===== config.mk =====
export PLATFORM = asap7
export DESIGN_NAME = alu_sequencer_flat
export DESIGN_NICKNAME = d
export VERILOG_FILES = /design/src/rtl/alu_pkg.sv /design/src/rtl/alu_interface.sv /design/src/rtl/alu_sequencer_dword_flags.sv /design/src/rtl/alu_sequencer.sv /design/src/flat_wrapper.sv
export SDC_FILE = /design/constraint.sdc
export NUM_CORES = 1
export LEC_CHECK = 0
export ABC_AREA = 1
export BUFFER_PORTS_ARGS = -buffer_cell BUFx4_ASAP7_75t_R
export CAP_MARGIN = 20
export CORE_MARGIN = 1
export CORE_UTILIZATION = 45
export CORNER = TC
export CTS_CLUSTER_DIAMETER = 15
export DETAILED_ROUTE_END_ITERATION = 10
export GPL_TIMING_DRIVEN = 1
export PLACE_DENSITY = 0.7
export SLEW_MARGIN = 20
export SYNTH_ARGS = -nofsm -noshare
export SYNTH_HDL_FRONTEND = slang
export SYNTH_SLANG_ARGS = --single-unit

===== constraint.sdc =====
# times in ps, capacitances in fF
create_clock -name clk -period 450 [get_ports clk]
set_input_delay 45 -clock clk [delete_from_list [all_inputs] [get_ports clk]]
set_output_delay 45 -clock clk [all_outputs]
set_load 2 [all_outputs]

===== src/rtl/alu_pkg.sv =====
// Shared ALU types: operation encoding, status flags and the sequencer state set.
// The LO/HI/FIX states exist only when ALU_DWORD_EN is defined.
package alu_pkg;

    typedef enum logic [1:0] {
        add      = 2'b00,
        subtract = 2'b01,
        bitw_or  = 2'b10,
        bitw_and = 2'b11
    } alu_ctrl_t;

    typedef struct packed {
        logic zero;
        logic sign;
        logic overflow;
    } alu_stat_t;

`ifdef ALU_DWORD_EN
    typedef enum logic [2:0] {
        IDLE = 3'd0,
        EXEC = 3'd1,
        RESP = 3'd2,
        LO   = 3'd3,
        HI   = 3'd4,
        FIX  = 3'd5
    } seq_state_t;
`else
    typedef enum logic [1:0] {
        IDLE = 2'd0,
        EXEC = 2'd1,
        RESP = 2'd2
    } seq_state_t;
`endif

    function automatic logic is_arith(input alu_ctrl_t op);
        return (op == add) || (op == subtract);
    endfunction

endpackage


===== src/rtl/alu_interface.sv =====
// Connection between an ALU initiator and the combinational ALU: control and
// operands in, result and status flags back.
interface alu_interface #(parameter int WIDTH = 32);
    import alu_pkg::*;

    typedef struct packed {
        logic [WIDTH-1:0] a;
        logic [WIDTH-1:0] b;
    } alu_in_t;

    alu_ctrl_t        control;
    alu_in_t          in;
    logic [WIDTH-1:0] out;
    alu_stat_t        stat;

    modport initiator (output control, output in, input out, input stat);
    modport target    (input control, input in, output out, output stat);

endinterface


===== src/rtl/alu_sequencer_dword_flags.sv =====
// dword_flags: carry/borrow out of the low pass and 64-bit zero/sign/overflow
// from the two result halves. Built only with ALU_DWORD_EN.
`ifdef ALU_DWORD_EN
module dword_flags
    import alu_pkg::*;
#(
    parameter int WIDTH = 32
) (
    input  alu_ctrl_t        op,
    input  logic [WIDTH-1:0] a_lo,
    input  logic [WIDTH-1:0] b_lo,
    input  logic [WIDTH-1:0] res_lo,
    input  logic [WIDTH-1:0] a_hi,
    input  logic [WIDTH-1:0] b_hi,
    input  logic [WIDTH-1:0] lo_result,
    input  logic [WIDTH-1:0] hi_result,
    output logic             carry,
    output logic             zero,
    output logic             sign,
    output logic             overflow
);

    // Carry for add, borrow for subtract; overflow judged on the high words only
    always_comb begin
        carry    = 1'b0;
        overflow = 1'b0;
        case (op)
            add: begin
                carry    = (res_lo < a_lo);
                overflow = (a_hi[WIDTH-1] == b_hi[WIDTH-1]) &&
                           (hi_result[WIDTH-1] != a_hi[WIDTH-1]);
            end
            subtract: begin
                carry    = (a_lo < b_lo);
                overflow = (a_hi[WIDTH-1] != b_hi[WIDTH-1]) &&
                           (hi_result[WIDTH-1] != a_hi[WIDTH-1]);
            end
            default: begin
                carry    = 1'b0;
                overflow = 1'b0;
            end
        endcase
    end

    assign zero = (lo_result == {WIDTH{1'b0}}) && (hi_result == {WIDTH{1'b0}});
    assign sign = hi_result[WIDTH-1];

endmodule
`endif


===== src/rtl/alu_sequencer.sv =====
// Registered, back-pressurable execute step around the combinational ALU.
// Defining ALU_DWORD_EN adds 64-bit operations sequenced as LO/HI/[FIX] passes.
module alu_sequencer
    import alu_pkg::*;
#(
    parameter int WIDTH = 32
) (
    input  logic             clk,
    input  logic             rst,
    input  logic             req_valid,
    output logic             req_ready,
    input  alu_ctrl_t        req_op,
    input  logic [WIDTH-1:0] req_a,
    input  logic [WIDTH-1:0] req_b,
`ifdef ALU_DWORD_EN
    input  logic             req_dword,
    input  logic [WIDTH-1:0] req_a_hi,
    input  logic [WIDTH-1:0] req_b_hi,
`endif
    output logic             rsp_valid,
    input  logic             rsp_ready,
    output logic [WIDTH-1:0] rsp_result,
`ifdef ALU_DWORD_EN
    output logic [WIDTH-1:0] rsp_result_hi,
`endif
    output logic             rsp_zero,
    output logic             rsp_sign,
    output logic             rsp_overflow,
    alu_interface.initiator  io
);

    seq_state_t       state_r;
    seq_state_t       state_next_s;
    alu_ctrl_t        op_r;
    logic [WIDTH-1:0] a_r;
    logic [WIDTH-1:0] b_r;
    logic [WIDTH-1:0] result_r;
    logic             zero_r;
    logic             sign_r;
    logic             ovf_r;
    logic             rsp_valid_r;

    alu_ctrl_t        alu_op_s;
    logic [WIDTH-1:0] alu_a_s;
    logic [WIDTH-1:0] alu_b_s;
    logic             accept_s;
    logic             ld_lo_s;
    logic             ld_flags_s;
    logic             zero_next_s;
    logic             sign_next_s;
    logic             ovf_next_s;

`ifdef ALU_DWORD_EN
    localparam logic [WIDTH-1:0] ONE_W = {{(WIDTH-1){1'b0}}, 1'b1};

    logic [WIDTH-1:0] a_hi_r;
    logic [WIDTH-1:0] b_hi_r;
    logic [WIDTH-1:0] result_hi_r;
    logic             carry_r;
    logic             ld_hi_s;
    logic             ld_carry_s;
    logic             clr_hi_s;
    logic             df_carry_s;
    logic             df_zero_s;
    logic             df_sign_s;
    logic             df_ovf_s;

    // The ALU output serves as the low result in LO and as the high result in HI/FIX
    dword_flags #(.WIDTH(WIDTH)) u_dword_flags (
        .op        (op_r),
        .a_lo      (a_r),
        .b_lo      (b_r),
        .res_lo    (io.out),
        .a_hi      (a_hi_r),
        .b_hi      (b_hi_r),
        .lo_result (result_r),
        .hi_result (io.out),
        .carry     (df_carry_s),
        .zero      (df_zero_s),
        .sign      (df_sign_s),
        .overflow  (df_ovf_s)
    );
`endif

    assign req_ready = (state_r == IDLE) && !rst;
    assign accept_s  = req_valid && req_ready;

    // Next state, ALU drive from latched operands only, and capture strobes
    always_comb begin
        state_next_s = state_r;
        alu_op_s     = add;
        alu_a_s      = {WIDTH{1'b0}};
        alu_b_s      = {WIDTH{1'b0}};
        ld_lo_s      = 1'b0;
        ld_flags_s   = 1'b0;
        zero_next_s  = 1'b0;
        sign_next_s  = 1'b0;
        ovf_next_s   = 1'b0;
`ifdef ALU_DWORD_EN
        ld_hi_s      = 1'b0;
        ld_carry_s   = 1'b0;
        clr_hi_s     = 1'b0;
`endif
        case (state_r)
            IDLE: begin
                if (accept_s) begin
`ifdef ALU_DWORD_EN
                    state_next_s = req_dword ? LO : EXEC;
`else
                    state_next_s = EXEC;
`endif
                end else begin
                    state_next_s = IDLE;
                end
            end
            EXEC: begin
                alu_op_s     = op_r;
                alu_a_s      = a_r;
                alu_b_s      = b_r;
                ld_lo_s      = 1'b1;
                ld_flags_s   = 1'b1;
                zero_next_s  = io.stat.zero;
                sign_next_s  = io.stat.sign;
                ovf_next_s   = io.stat.overflow && is_arith(op_r);
`ifdef ALU_DWORD_EN
                clr_hi_s     = 1'b1;
`endif
                state_next_s = RESP;
            end
            RESP: begin
                if (rsp_ready) begin
                    state_next_s = IDLE;
                end else begin
                    state_next_s = RESP;
                end
            end
`ifdef ALU_DWORD_EN
            LO: begin
                alu_op_s     = op_r;
                alu_a_s      = a_r;
                alu_b_s      = b_r;
                ld_lo_s      = 1'b1;
                ld_carry_s   = 1'b1;
                state_next_s = HI;
            end
            HI: begin
                alu_op_s = op_r;
                alu_a_s  = a_hi_r;
                alu_b_s  = b_hi_r;
                ld_hi_s  = 1'b1;
                // carry_r can only be set by add/subtract, so it alone selects the fix pass
                if (carry_r) begin
                    state_next_s = FIX;
                end else begin
                    ld_flags_s   = 1'b1;
                    zero_next_s  = df_zero_s;
                    sign_next_s  = df_sign_s;
                    ovf_next_s   = df_ovf_s;
                    state_next_s = RESP;
                end
            end
            FIX: begin
                alu_op_s     = op_r;
                alu_a_s      = result_hi_r;
                alu_b_s      = ONE_W;
                ld_hi_s      = 1'b1;
                ld_flags_s   = 1'b1;
                zero_next_s  = df_zero_s;
                sign_next_s  = df_sign_s;
                ovf_next_s   = df_ovf_s;
                state_next_s = RESP;
            end
`endif
            default: begin
                state_next_s = IDLE;
            end
        endcase
    end

    assign io.control = alu_op_s;
    assign io.in      = {alu_a_s, alu_b_s};

    // State, request latches, result and flag registers
    always_ff @(posedge clk) begin
        if (rst) begin
            state_r     <= IDLE;
            rsp_valid_r <= 1'b0;
            op_r        <= add;
            a_r         <= {WIDTH{1'b0}};
            b_r         <= {WIDTH{1'b0}};
            result_r    <= {WIDTH{1'b0}};
            zero_r      <= 1'b0;
            sign_r      <= 1'b0;
            ovf_r       <= 1'b0;
`ifdef ALU_DWORD_EN
            a_hi_r      <= {WIDTH{1'b0}};
            b_hi_r      <= {WIDTH{1'b0}};
            result_hi_r <= {WIDTH{1'b0}};
            carry_r     <= 1'b0;
`endif
        end else begin
            state_r     <= state_next_s;
            rsp_valid_r <= (state_next_s == RESP);
            if (accept_s) begin
                op_r <= req_op;
                a_r  <= req_a;
                b_r  <= req_b;
`ifdef ALU_DWORD_EN
                a_hi_r <= req_a_hi;
                b_hi_r <= req_b_hi;
`endif
            end
            if (ld_lo_s) begin
                result_r <= io.out;
            end
            if (ld_flags_s) begin
                zero_r <= zero_next_s;
                sign_r <= sign_next_s;
                ovf_r  <= ovf_next_s;
            end
`ifdef ALU_DWORD_EN
            if (ld_carry_s) begin
                carry_r <= df_carry_s;
            end
            if (ld_hi_s) begin
                result_hi_r <= io.out;
            end else if (clr_hi_s) begin
                result_hi_r <= {WIDTH{1'b0}};
            end
`endif
        end
    end

    assign rsp_valid     = rsp_valid_r;
    assign rsp_result    = result_r;
`ifdef ALU_DWORD_EN
    assign rsp_result_hi = result_hi_r;
`endif
    assign rsp_zero      = zero_r;
    assign rsp_sign      = sign_r;
    assign rsp_overflow  = ovf_r;

endmodule


===== src/flat_wrapper.sv =====
// flat-port wrapper written by rule: the top's interface ports become plain ports
module alu_sequencer_flat import alu_pkg::*;
#(
    parameter int WIDTH = 32
)
  (clk, rst, req_valid, req_ready, req_op, req_a, req_b, rsp_valid, rsp_ready, rsp_result, rsp_zero, rsp_sign, rsp_overflow, io_control, io_in, io_out, io_stat);
  alu_interface #(.WIDTH(WIDTH)) io_i ();
  input  logic clk;
  input  logic rst;
  input  logic req_valid;
  output logic req_ready;
  input  alu_ctrl_t req_op;
  input  logic [WIDTH-1:0] req_a;
  input  logic [WIDTH-1:0] req_b;
  output logic rsp_valid;
  input  logic rsp_ready;
  output logic [WIDTH-1:0] rsp_result;
  output logic rsp_zero;
  output logic rsp_sign;
  output logic rsp_overflow;
  output wire logic [$bits(io_i.control)-1:0] io_control;
  output wire logic [$bits(io_i.in)-1:0] io_in;
  input wire logic [$bits(io_i.out)-1:0] io_out;
  input wire logic [$bits(io_i.stat)-1:0] io_stat;
  assign io_control = io_i.control;
  assign io_in = io_i.in;
  assign io_i.out = io_out;
  assign io_i.stat = io_stat;
  alu_sequencer #(.WIDTH(WIDTH)) u_core (.clk(clk), .rst(rst), .req_valid(req_valid), .req_ready(req_ready), .req_op(req_op), .req_a(req_a), .req_b(req_b), .rsp_valid(rsp_valid), .rsp_ready(rsp_ready), .rsp_result(rsp_result), .rsp_zero(rsp_zero), .rsp_sign(rsp_sign), .rsp_overflow(rsp_overflow), .io(io_i));
endmodule

Word level (Yosys, flattened, before mapping)
Index checks and enable logic that the tools add are counted.

Register bits after elaboration: 104. Input bits: 105. Output and inout bits: 103. Logic and storage cells: 30.

Equality and inequality tests: 4. Multiplexer cells: 10. Reduce and logical (&&, ||, !) cells: 7.

Operators by type and width (number): 32-bit two-way mux (2); 2-bit one-hot mux with 3 select lines (1); 1-bit two-way mux (5); 2-bit by 1-bit == test with 1-bit output, second input constant (2); 2-bit == test, second input constant (2); 2-bit zero test (2); 2-bit two-way mux (2); 1-bit logical AND (3); 1-bit zero test (1); 1-bit logical OR (1).

Logic depth before layout (Yosys ltp)
Gate-level depths: netlist (run 1).

Depth in word-level cells: 6. Depth in mapped cells: 6. Depth with buffers taken out: 4.

Worst setup path before layout (run 1)
No wires, ideal clock.

Path kind: flip-flop to output port. Start: reg u_core.state_r[1]. End: out io_control[0]. Data arrival time: 171.9 ps. Required time: 405.0 ps. Slack: 233.1 ps. Stages on the path, launching flop included: 5. Buffers on the path: 2. Cells stage by stage: DFFHQNx1 NAND2x1 BUFx3 BUFx3 NOR2x1.

Word-level cells in the longest chain between the ends: 2.

RTL lines: start: declaration (line alu_sequencer.sv:32) `seq_state_t state_r;`; start signal: assignment (line alu_sequencer.sv:202) `state_r <= state_next_s;`; 2-bit by 1-bit == test with 1-bit output (line alu_sequencer.sv:104) `case (state_r)`; 2-bit two-way mux (line alu_sequencer.sv:104); end: declaration (line flat_wrapper.sv:21) `output wire logic [$bits(io_i.control)-1:0] io_control;`.

No other way between the ends.

Worst setup path in the final report (run 1)
Start: reg u_core.state_r[1]. End: out io_in[2].

Word-level cells in the longest chain between the ends: 2.

RTL lines: 2-bit by 1-bit == test with 1-bit output (line alu_sequencer.sv:104); 32-bit two-way mux (line alu_sequencer.sv:104); end: declaration (line flat_wrapper.sv:22) `output wire logic [$bits(io_i.in)-1:0] io_in;`.

No other way between the ends.

==> results.md, run 1 <==
- DIE AREA: 251 um2
- FFs w/ async S/R, synth: 0%
- Vias in the first global route: 5,724
- Area contributors post-synth: DFFHQNx1 35%, AO31x2 18%, AOI21x1 14%, NOR2x1 13%, INVx1 8.5%
- CTS Buffer Depth: 2
- Layout fillers: 995
- CORE AREA: 190 um2
- Post-CTS Setup Bufs: 0
- Hold Crit Class: in -> reg
- Worst-Skew Late Latency: 67 ps
- Min Tclk post-route: 391 ps
- Die Wd: 15.9 um
- H-Tree Depth: 3
- Top cell type's share of synthesized area: 34.8%
- Final setup vio count: 0
- Worst-path clk slew: 30 ps
- Synthesized net count: 774
- Total grt overflow: 0
- # IOs: 208
- Total number of vias: 5,901
- Site Rows: 51
- Worst-path cell chain: NAND2x1 -> BUFx6f -> NOR2x1 -> BUFx4
- P per Cell Area: 5950 nW/um2
- Post-synth top cells: 167 x INVx1, 133 x NOR2x1, 103 x DFFHQNx1, 102 x AOI21x1, 66 x AO31x2
- CTS tree: done
- Placed Cells: 932
- Fin crit share: 86.8%
- Sink Count: 103
- Fmax: 2560 MHz
- DR DRC count: 0
- Layout Skew: 4.47 ps
- RSZ-0062 raised after global routing: false
- Setup crit end kind: primary output
- Status: finished clean
- Post-Syn Area: 86.3 um2
- Slew @ Worst Pin: 204 ps
- Nature of the critical path startpoint: register
- WL M2: 724 um
- Post-Syn Instances: 669
- CP Buf/Inv Count: 2
- Fin. max-slew vios: 0
- Netlist cell types: 19
- Largest net degree at the start of global routing: 81
- Final Hold Viols: 0
- First DRT Iteration DRCs: 81
- CTS Root Cell: BUFx4
- Diodes inserted: 0
- Final std cells w/o fill: 980
- Max Cap Viol: 0
- Most common cell in the netlist: INVx1
- M3 Wirelength: 753 um
- Final Wtd Congestion: 0.548
- R2R setup slack: 178 ps
- Die Span Y: 15.9 um
- Post-synthesis sequential area ratio: 34.8%
- Maximum vdd ir drop: 2030 uV
- Area grow syn2layout: 29.2%
- Placed wire-length estimate: 1300 um
- Critical path arrival: 346 ps
- Final nets: 978
- Slew headroom: 36.3%
- Initial core utilization: 45.4%
- M4 WL post-DR: 212 um
- Layout cell share with drive strength beyond 1: 38.2%
- Leak Pwr: 0.0972 uW
- Synth area leader: DFFHQNx1
- CP required: 405 ps
- IO buf count: 207
- Crit-path max cell delay: 74 ps
- Routed len/inst: 1.79 um
- Post-route ant nets: 0
- Num CTS Buffers: 9
- YS warnings: 1
- First-pass GRT wire length: 2800 um
- CTS resizes: 0
- CP Class: reg -> out
- Top delay family on crit path: buffers and inverters
- Worst-path maximum fanout: 80
- Vias/cell: 6.02
- Final wirelength: 1760 um
- GR Util All Layers: 8.62%
- Detailed Routing Iterations Pass 1: 2
- Post-synthesis register bit count: 103
- Syn avg cell area: 0.129 um2
- Setup tns final: 0 ps
- Ys flop type: DFFHQNx1
- CP max stage cell: DFFHQNx1
-- power by group --
group	total [uW]	internal (uW)	switching [uW]	leakage (uW)
combinational	176	82.8	93.4	0.0713
clock	178	81.9	95.8	0.00286
sequential	309	295	14.0	0.0230
total	663	460	203	0.0972
-- per-stage QoR --
| stage | hold WS (ps) | power [uW] | instance area [um2] | utilization (%) | setup slack [ps] |
|---|---|---|---|---|---|
| 2_1_floorplan | 51.4 | 445 | 86.3 | - | 233 |
| 4_1_cts | 0.176 | 661 | 109 | 57.4 | 79.2 |
| 5_1_grt | 0.0902 | 685 | 111 | 58.6 | 51.5 |
| 3_3_place_gp | 52.6 | 488 | 106 | 55.9 | 166 |
| 6_report | 4.05 | 663 | 111 | 58.6 | 59.3 |
| 3_5_place_dp | 53.0 | 490 | 106 | 55.9 | 158 |
-- registers in the layout, summed over array words and instances, names as in the netlist --
register             flops
u_core.rsp_sign          1
u_core.state_r           2
u_core.b_r              32
u_core.rsp_result       32
u_core.rsp_overflow      1
u_core.rsp_zero          1
u_core.a_r              32
u_core.op_r              2
-- worst register-to-register path: stages (launching register included) --
cell	delay (ps)
DFFHQNx1	74
AND2x4	50
BUFx24	44
BUFx16f	50
AO31x2	34
NOR2x1	10
-- area by class of cell --
class                           count  area (um2)  share of cell area (%)
Tap cell                          102        2.97                    2.67
Multi-Input combinational cell    341        43.7                    39.2
Timing Repair Buffer              248        25.2                    22.6
Inverter                          170        7.49                    6.72
Clock buffer                       12        1.76                    1.58
Sequential cell                   103        30.0                    26.9
Clock inverter                      4       0.379                   0.340
-- cell usage in the layout, fill, tap and decap left out, types with 2 or more instances in the layout --
master / Yosys / routed
NOR2x1: 133 / 133
BUFx4: 2 / 215
BUFx24: 0 / 2
BUFx6f: 7 / 5
BUFx2: 17 / 30
BUFx3: 25 / 4
OAI21x1: 34 / 34
DFFHQNx1: 103 / 103
INVx1: 167 / 167
INVx2: 2 / 2
BUFx10: 0 / 2
AOI21x1: 102 / 102
INVx3: 1 / 3
AO31x2: 66 / 66
INVx6: 0 / 2
-- routing by layer --
layer | up-vias | part of all wire [%] | global-route usage [%]
M7 | - | 0 | 0
M6 | 0 | 0 | 0
M5 | 0 | 3.9 | 2.38
M4 | 85 | 12 | 4.52
M3 | 311 | 43 | 15.5
M2 | 3041 | 41 | 20.1
M1 | 2464 | - | -
-- worst paths after layout --
path | from | cells past startpoint | endpoint
hold reg to reg | u_core.rsp_result[9]$_SDFFE_PP0P_ | 1 | u_core.rsp_result[9]$_SDFFE_PP0P_
hold / removal | io_out[3] | 3 | u_core.rsp_result[3]$_SDFFE_PP0P_
setup / recovery | u_core.state_r[1]$_SDFF_PP0_ | 4 | io_in[2]
setup reg to reg | u_core.state_r[1]$_SDFF_PP0_ | 5 | u_core.a_r[26]$_SDFFE_PP0P_
-- repair_timing --
action	CTS	global route
hold endpoints to repair	9	21
hold buffers	9	21
setup endpoints to repair	0	0
-- kinds of logic (layout without fill, tap and decap cells) --
family / after synthesis / in the layout / synth area share (%)
AO/OA/AOI/OAI: 203 / 203 / 36.3
AND/OR/NAND/NOR: 138 / 138 / 14.3
buffers and inverters: 225 / 434 / 14.6
flip-flops: 103 / 103 / 34.8
No activity file was read; power rests on OpenSTA's default activity.
==> run 2, diff against run 1 <==
==> constraint.sdc (replaced) <==
# times in ps, capacitances in fF
create_clock -name clk -period 450 [get_ports clk]
set_input_delay 67.5 -clock clk [delete_from_list [all_inputs] [get_ports clk]]
set_output_delay 67.5 -clock clk [all_outputs]
set_load 2 [all_outputs]
==> run 2 against run 1 <==
  * Critical path depth grew 1
  * Clock power shrank 14%
  * Die area is the same
  * Count of clock-buffer cells in the layout grew 1
  * Combinational power shrank 4%
  * Non-clock buffer count shrank 32
  * Power shrank 4.7%
  * Sequential power is essentially flat
  * Largest power group unchanged
==> results.md, run 2 (synthesis results as in run 1) <==
- Setup tns final: 0 ps (unchanged)
- Vias in the first global route: 5,678 (-0.80%)
- Sink Count: 103 (unchanged)
- Min Tclk post-route: 436 ps (+44.8 ps)
- Nature of the critical path startpoint: register
- Status: finished clean
- Area grow syn2layout: 25.8%
- Initial core utilization: 45.4% (unchanged)
- Hold_ws: 26.0 ps (+21.9 ps)
- Post-route ant nets: 0 (unchanged)
- CTS Hold Bufs: 0 (-9)
- Max Cap Viol: 0 (unchanged)
- Largest net degree at the start of global routing: 116 (+43%)
- Layout fillers: 985 (-1.0%)
- Fin crit share: 96.8% (+10 points)
- DIE AREA: 251 um2 (unchanged)
- Post-CTS Setup Bufs: 0 (unchanged)
- Site Rows: 51 (unchanged)
- Layout Skew: 4.78 ps (+0.316 ps)
- Total number of vias: 5,682 (-3.7%)
- GR Util All Layers: 8.27% (-0.36 points)
- Final Wtd Congestion: 0.556 (+1.4%)
- Detailed Routing Iterations Pass 1: 3 (+1)
- CTS Buffer Depth: 2 (unchanged)
- Setup crit end kind: primary output
- IO buf count: 207 (unchanged)
- Commonest non-fill, non-tap cells in the layout: 215 x BUFx4, 167 x INVx1, 133 x NOR2x1
- Critical path arrival: 368 ps (+22 ps)
- CTS tree: done
- Vias/cell: 5.99 (-0.46%)
- Worst-path maximum fanout: 61 (-24%)
- CP required: 383 ps (-23 ps)
- Layout cell share with drive strength beyond 1: 35.8% (-2.3 points)
- Routed len/inst: 1.78 um (-0.62%)
- CTS resizes: 0 (unchanged)
- Diodes inserted: 0 (unchanged)
- CP Class: reg -> out
- Placed wire-length estimate: 1270 um (-2.1%)
- DR DRC count: 0 (unchanged)
- Maximum vdd ir drop: 2120 uV (+4.5%)
- RSZ-0062 raised after global routing: false
- H-Tree Depth: 3 (unchanged)
- Leak Pwr: 0.0940 uW (-3.3%)
- Die Wd: 15.9 um (unchanged)
- Slew @ Worst Pin: 229 ps (+25.0 ps)
- Hold Crit Class: in -> reg
- CP max stage cell: DFFHQNx1
- Final Hold Viols: 0 (unchanged)
- Worst-path clk slew: 31 ps (about the same)
- Worst-Skew Late Latency: 66 ps (about the same)
- CORE AREA: 190 um2 (unchanged)
- First DRT Iteration DRCs: 110 (+36%)
- Final Power: 632 uW (-4.7%)
- # IOs: 208 (unchanged)
- First-pass GRT wire length: 2720 um (-3.1%)
- Slew headroom: 28.5% (-7.8 points)
- Total grt overflow: 0 (unchanged)
- CTS Root Cell: BUFx4
- Worst-path cell chain: NAND2x1 -> BUFx10 -> BUFx24 -> NOR2x1 -> BUFx4
- Num CTS Buffers: 9 (unchanged)
- Final nets: 946 (-3.3%)
- Commonest non-fill, non-tap cell in the layout: BUFx4
- Die Span Y: 15.9 um (unchanged)
- Final setup vio count: 0 (unchanged)
- P per Cell Area: 5820 nW/um2 (-2.2%)
- Final wirelength: 1690 um (-3.9%)
- Fmax: 2300 MHz (-10%)
- Crit-path max cell delay: 73 ps (about the same)
- Fin. max-slew vios: 0 (unchanged)
-- run 2: cell types whose count changed in the layout (fill, tap and decap cells not counted) --
cell     before  now
INVx6         2    0
INVx5         0    2
BUFx3         4    3
BUFx6f        5    4
BUFx4f        0    3
BUFx2        30    0
BUFx24        2    1
INVx3         3    2
BUFx16f       1    0
-- run 2: power breakdown --
group	leakage, uW	internal [uW]	switching [uW]
registers	0.0230	295	14.2
clock network	0.00212	61.4	91.8
logic	0.0688	77.7	91.4
-- run 2: per-layer routing --
metal | wire (um) | global-route usage, %
M7 | 0 | 0
M6 | 0 | 0
M5 | 74 | 2.74
M4 | 205 | 4.12
M3 | 697 | 14.3
M2 | 714 | 19.7
-- run 2: cell type report --
cell class,instances,area [um2],share of cell area (%)
multi-input cells,341,43.7,40.2
repair buffers,216,22.6,20.8
well taps,102,2.97,2.74
clock inverters,3,0.277,0.255
inverters,170,7.49,6.90
flip-flops and latches,103,30.0,27.7
clock buffers,13,1.47,1.36
-- run 2: worst max-delay path, delay by kind of cell, from the launching register on --
family	cells	cell delay (ps)
and+or+nand+nor	2	53
DFF	1	73
buffers and inverters	3	121
-- run 2: final timing paths --
check / endpoint / start / cells after the start / slack, ps
max reg2reg: u_core.rsp_result[29]$_SDFFE_PP0P_ / u_core.state_r[1]$_SDFF_PP0_ / 5 / 158
max: io_in[34] / u_core.state_r[1]$_SDFF_PP0_ / 5 / 14
min: u_core.rsp_result[29]$_SDFFE_PP0P_ / io_out[29] / 3 / 26
min reg2reg: u_core.rsp_result[10]$_SDFFE_PP0P_ / u_core.rsp_result[10]$_SDFFE_PP0P_ / 1 / 52
-- run 2: metrics by stage --
| stage | instances | utilization, % | cell area (um2) | setup slack (ps) |
|---|---|---|---|---|
| floorplan | 669 | - | 86.3 | 211 |
| global placement | 931 | 55.9 | 106 | 141 |
| detailed placement | 931 | 55.9 | 106 | 136 |
| CTS | 947 | 56.8 | 108 | 59.5 |
| global route | 948 | 57.0 | 109 | 11.4 |
| finish | 948 | 57.0 | 109 | 14.5 |
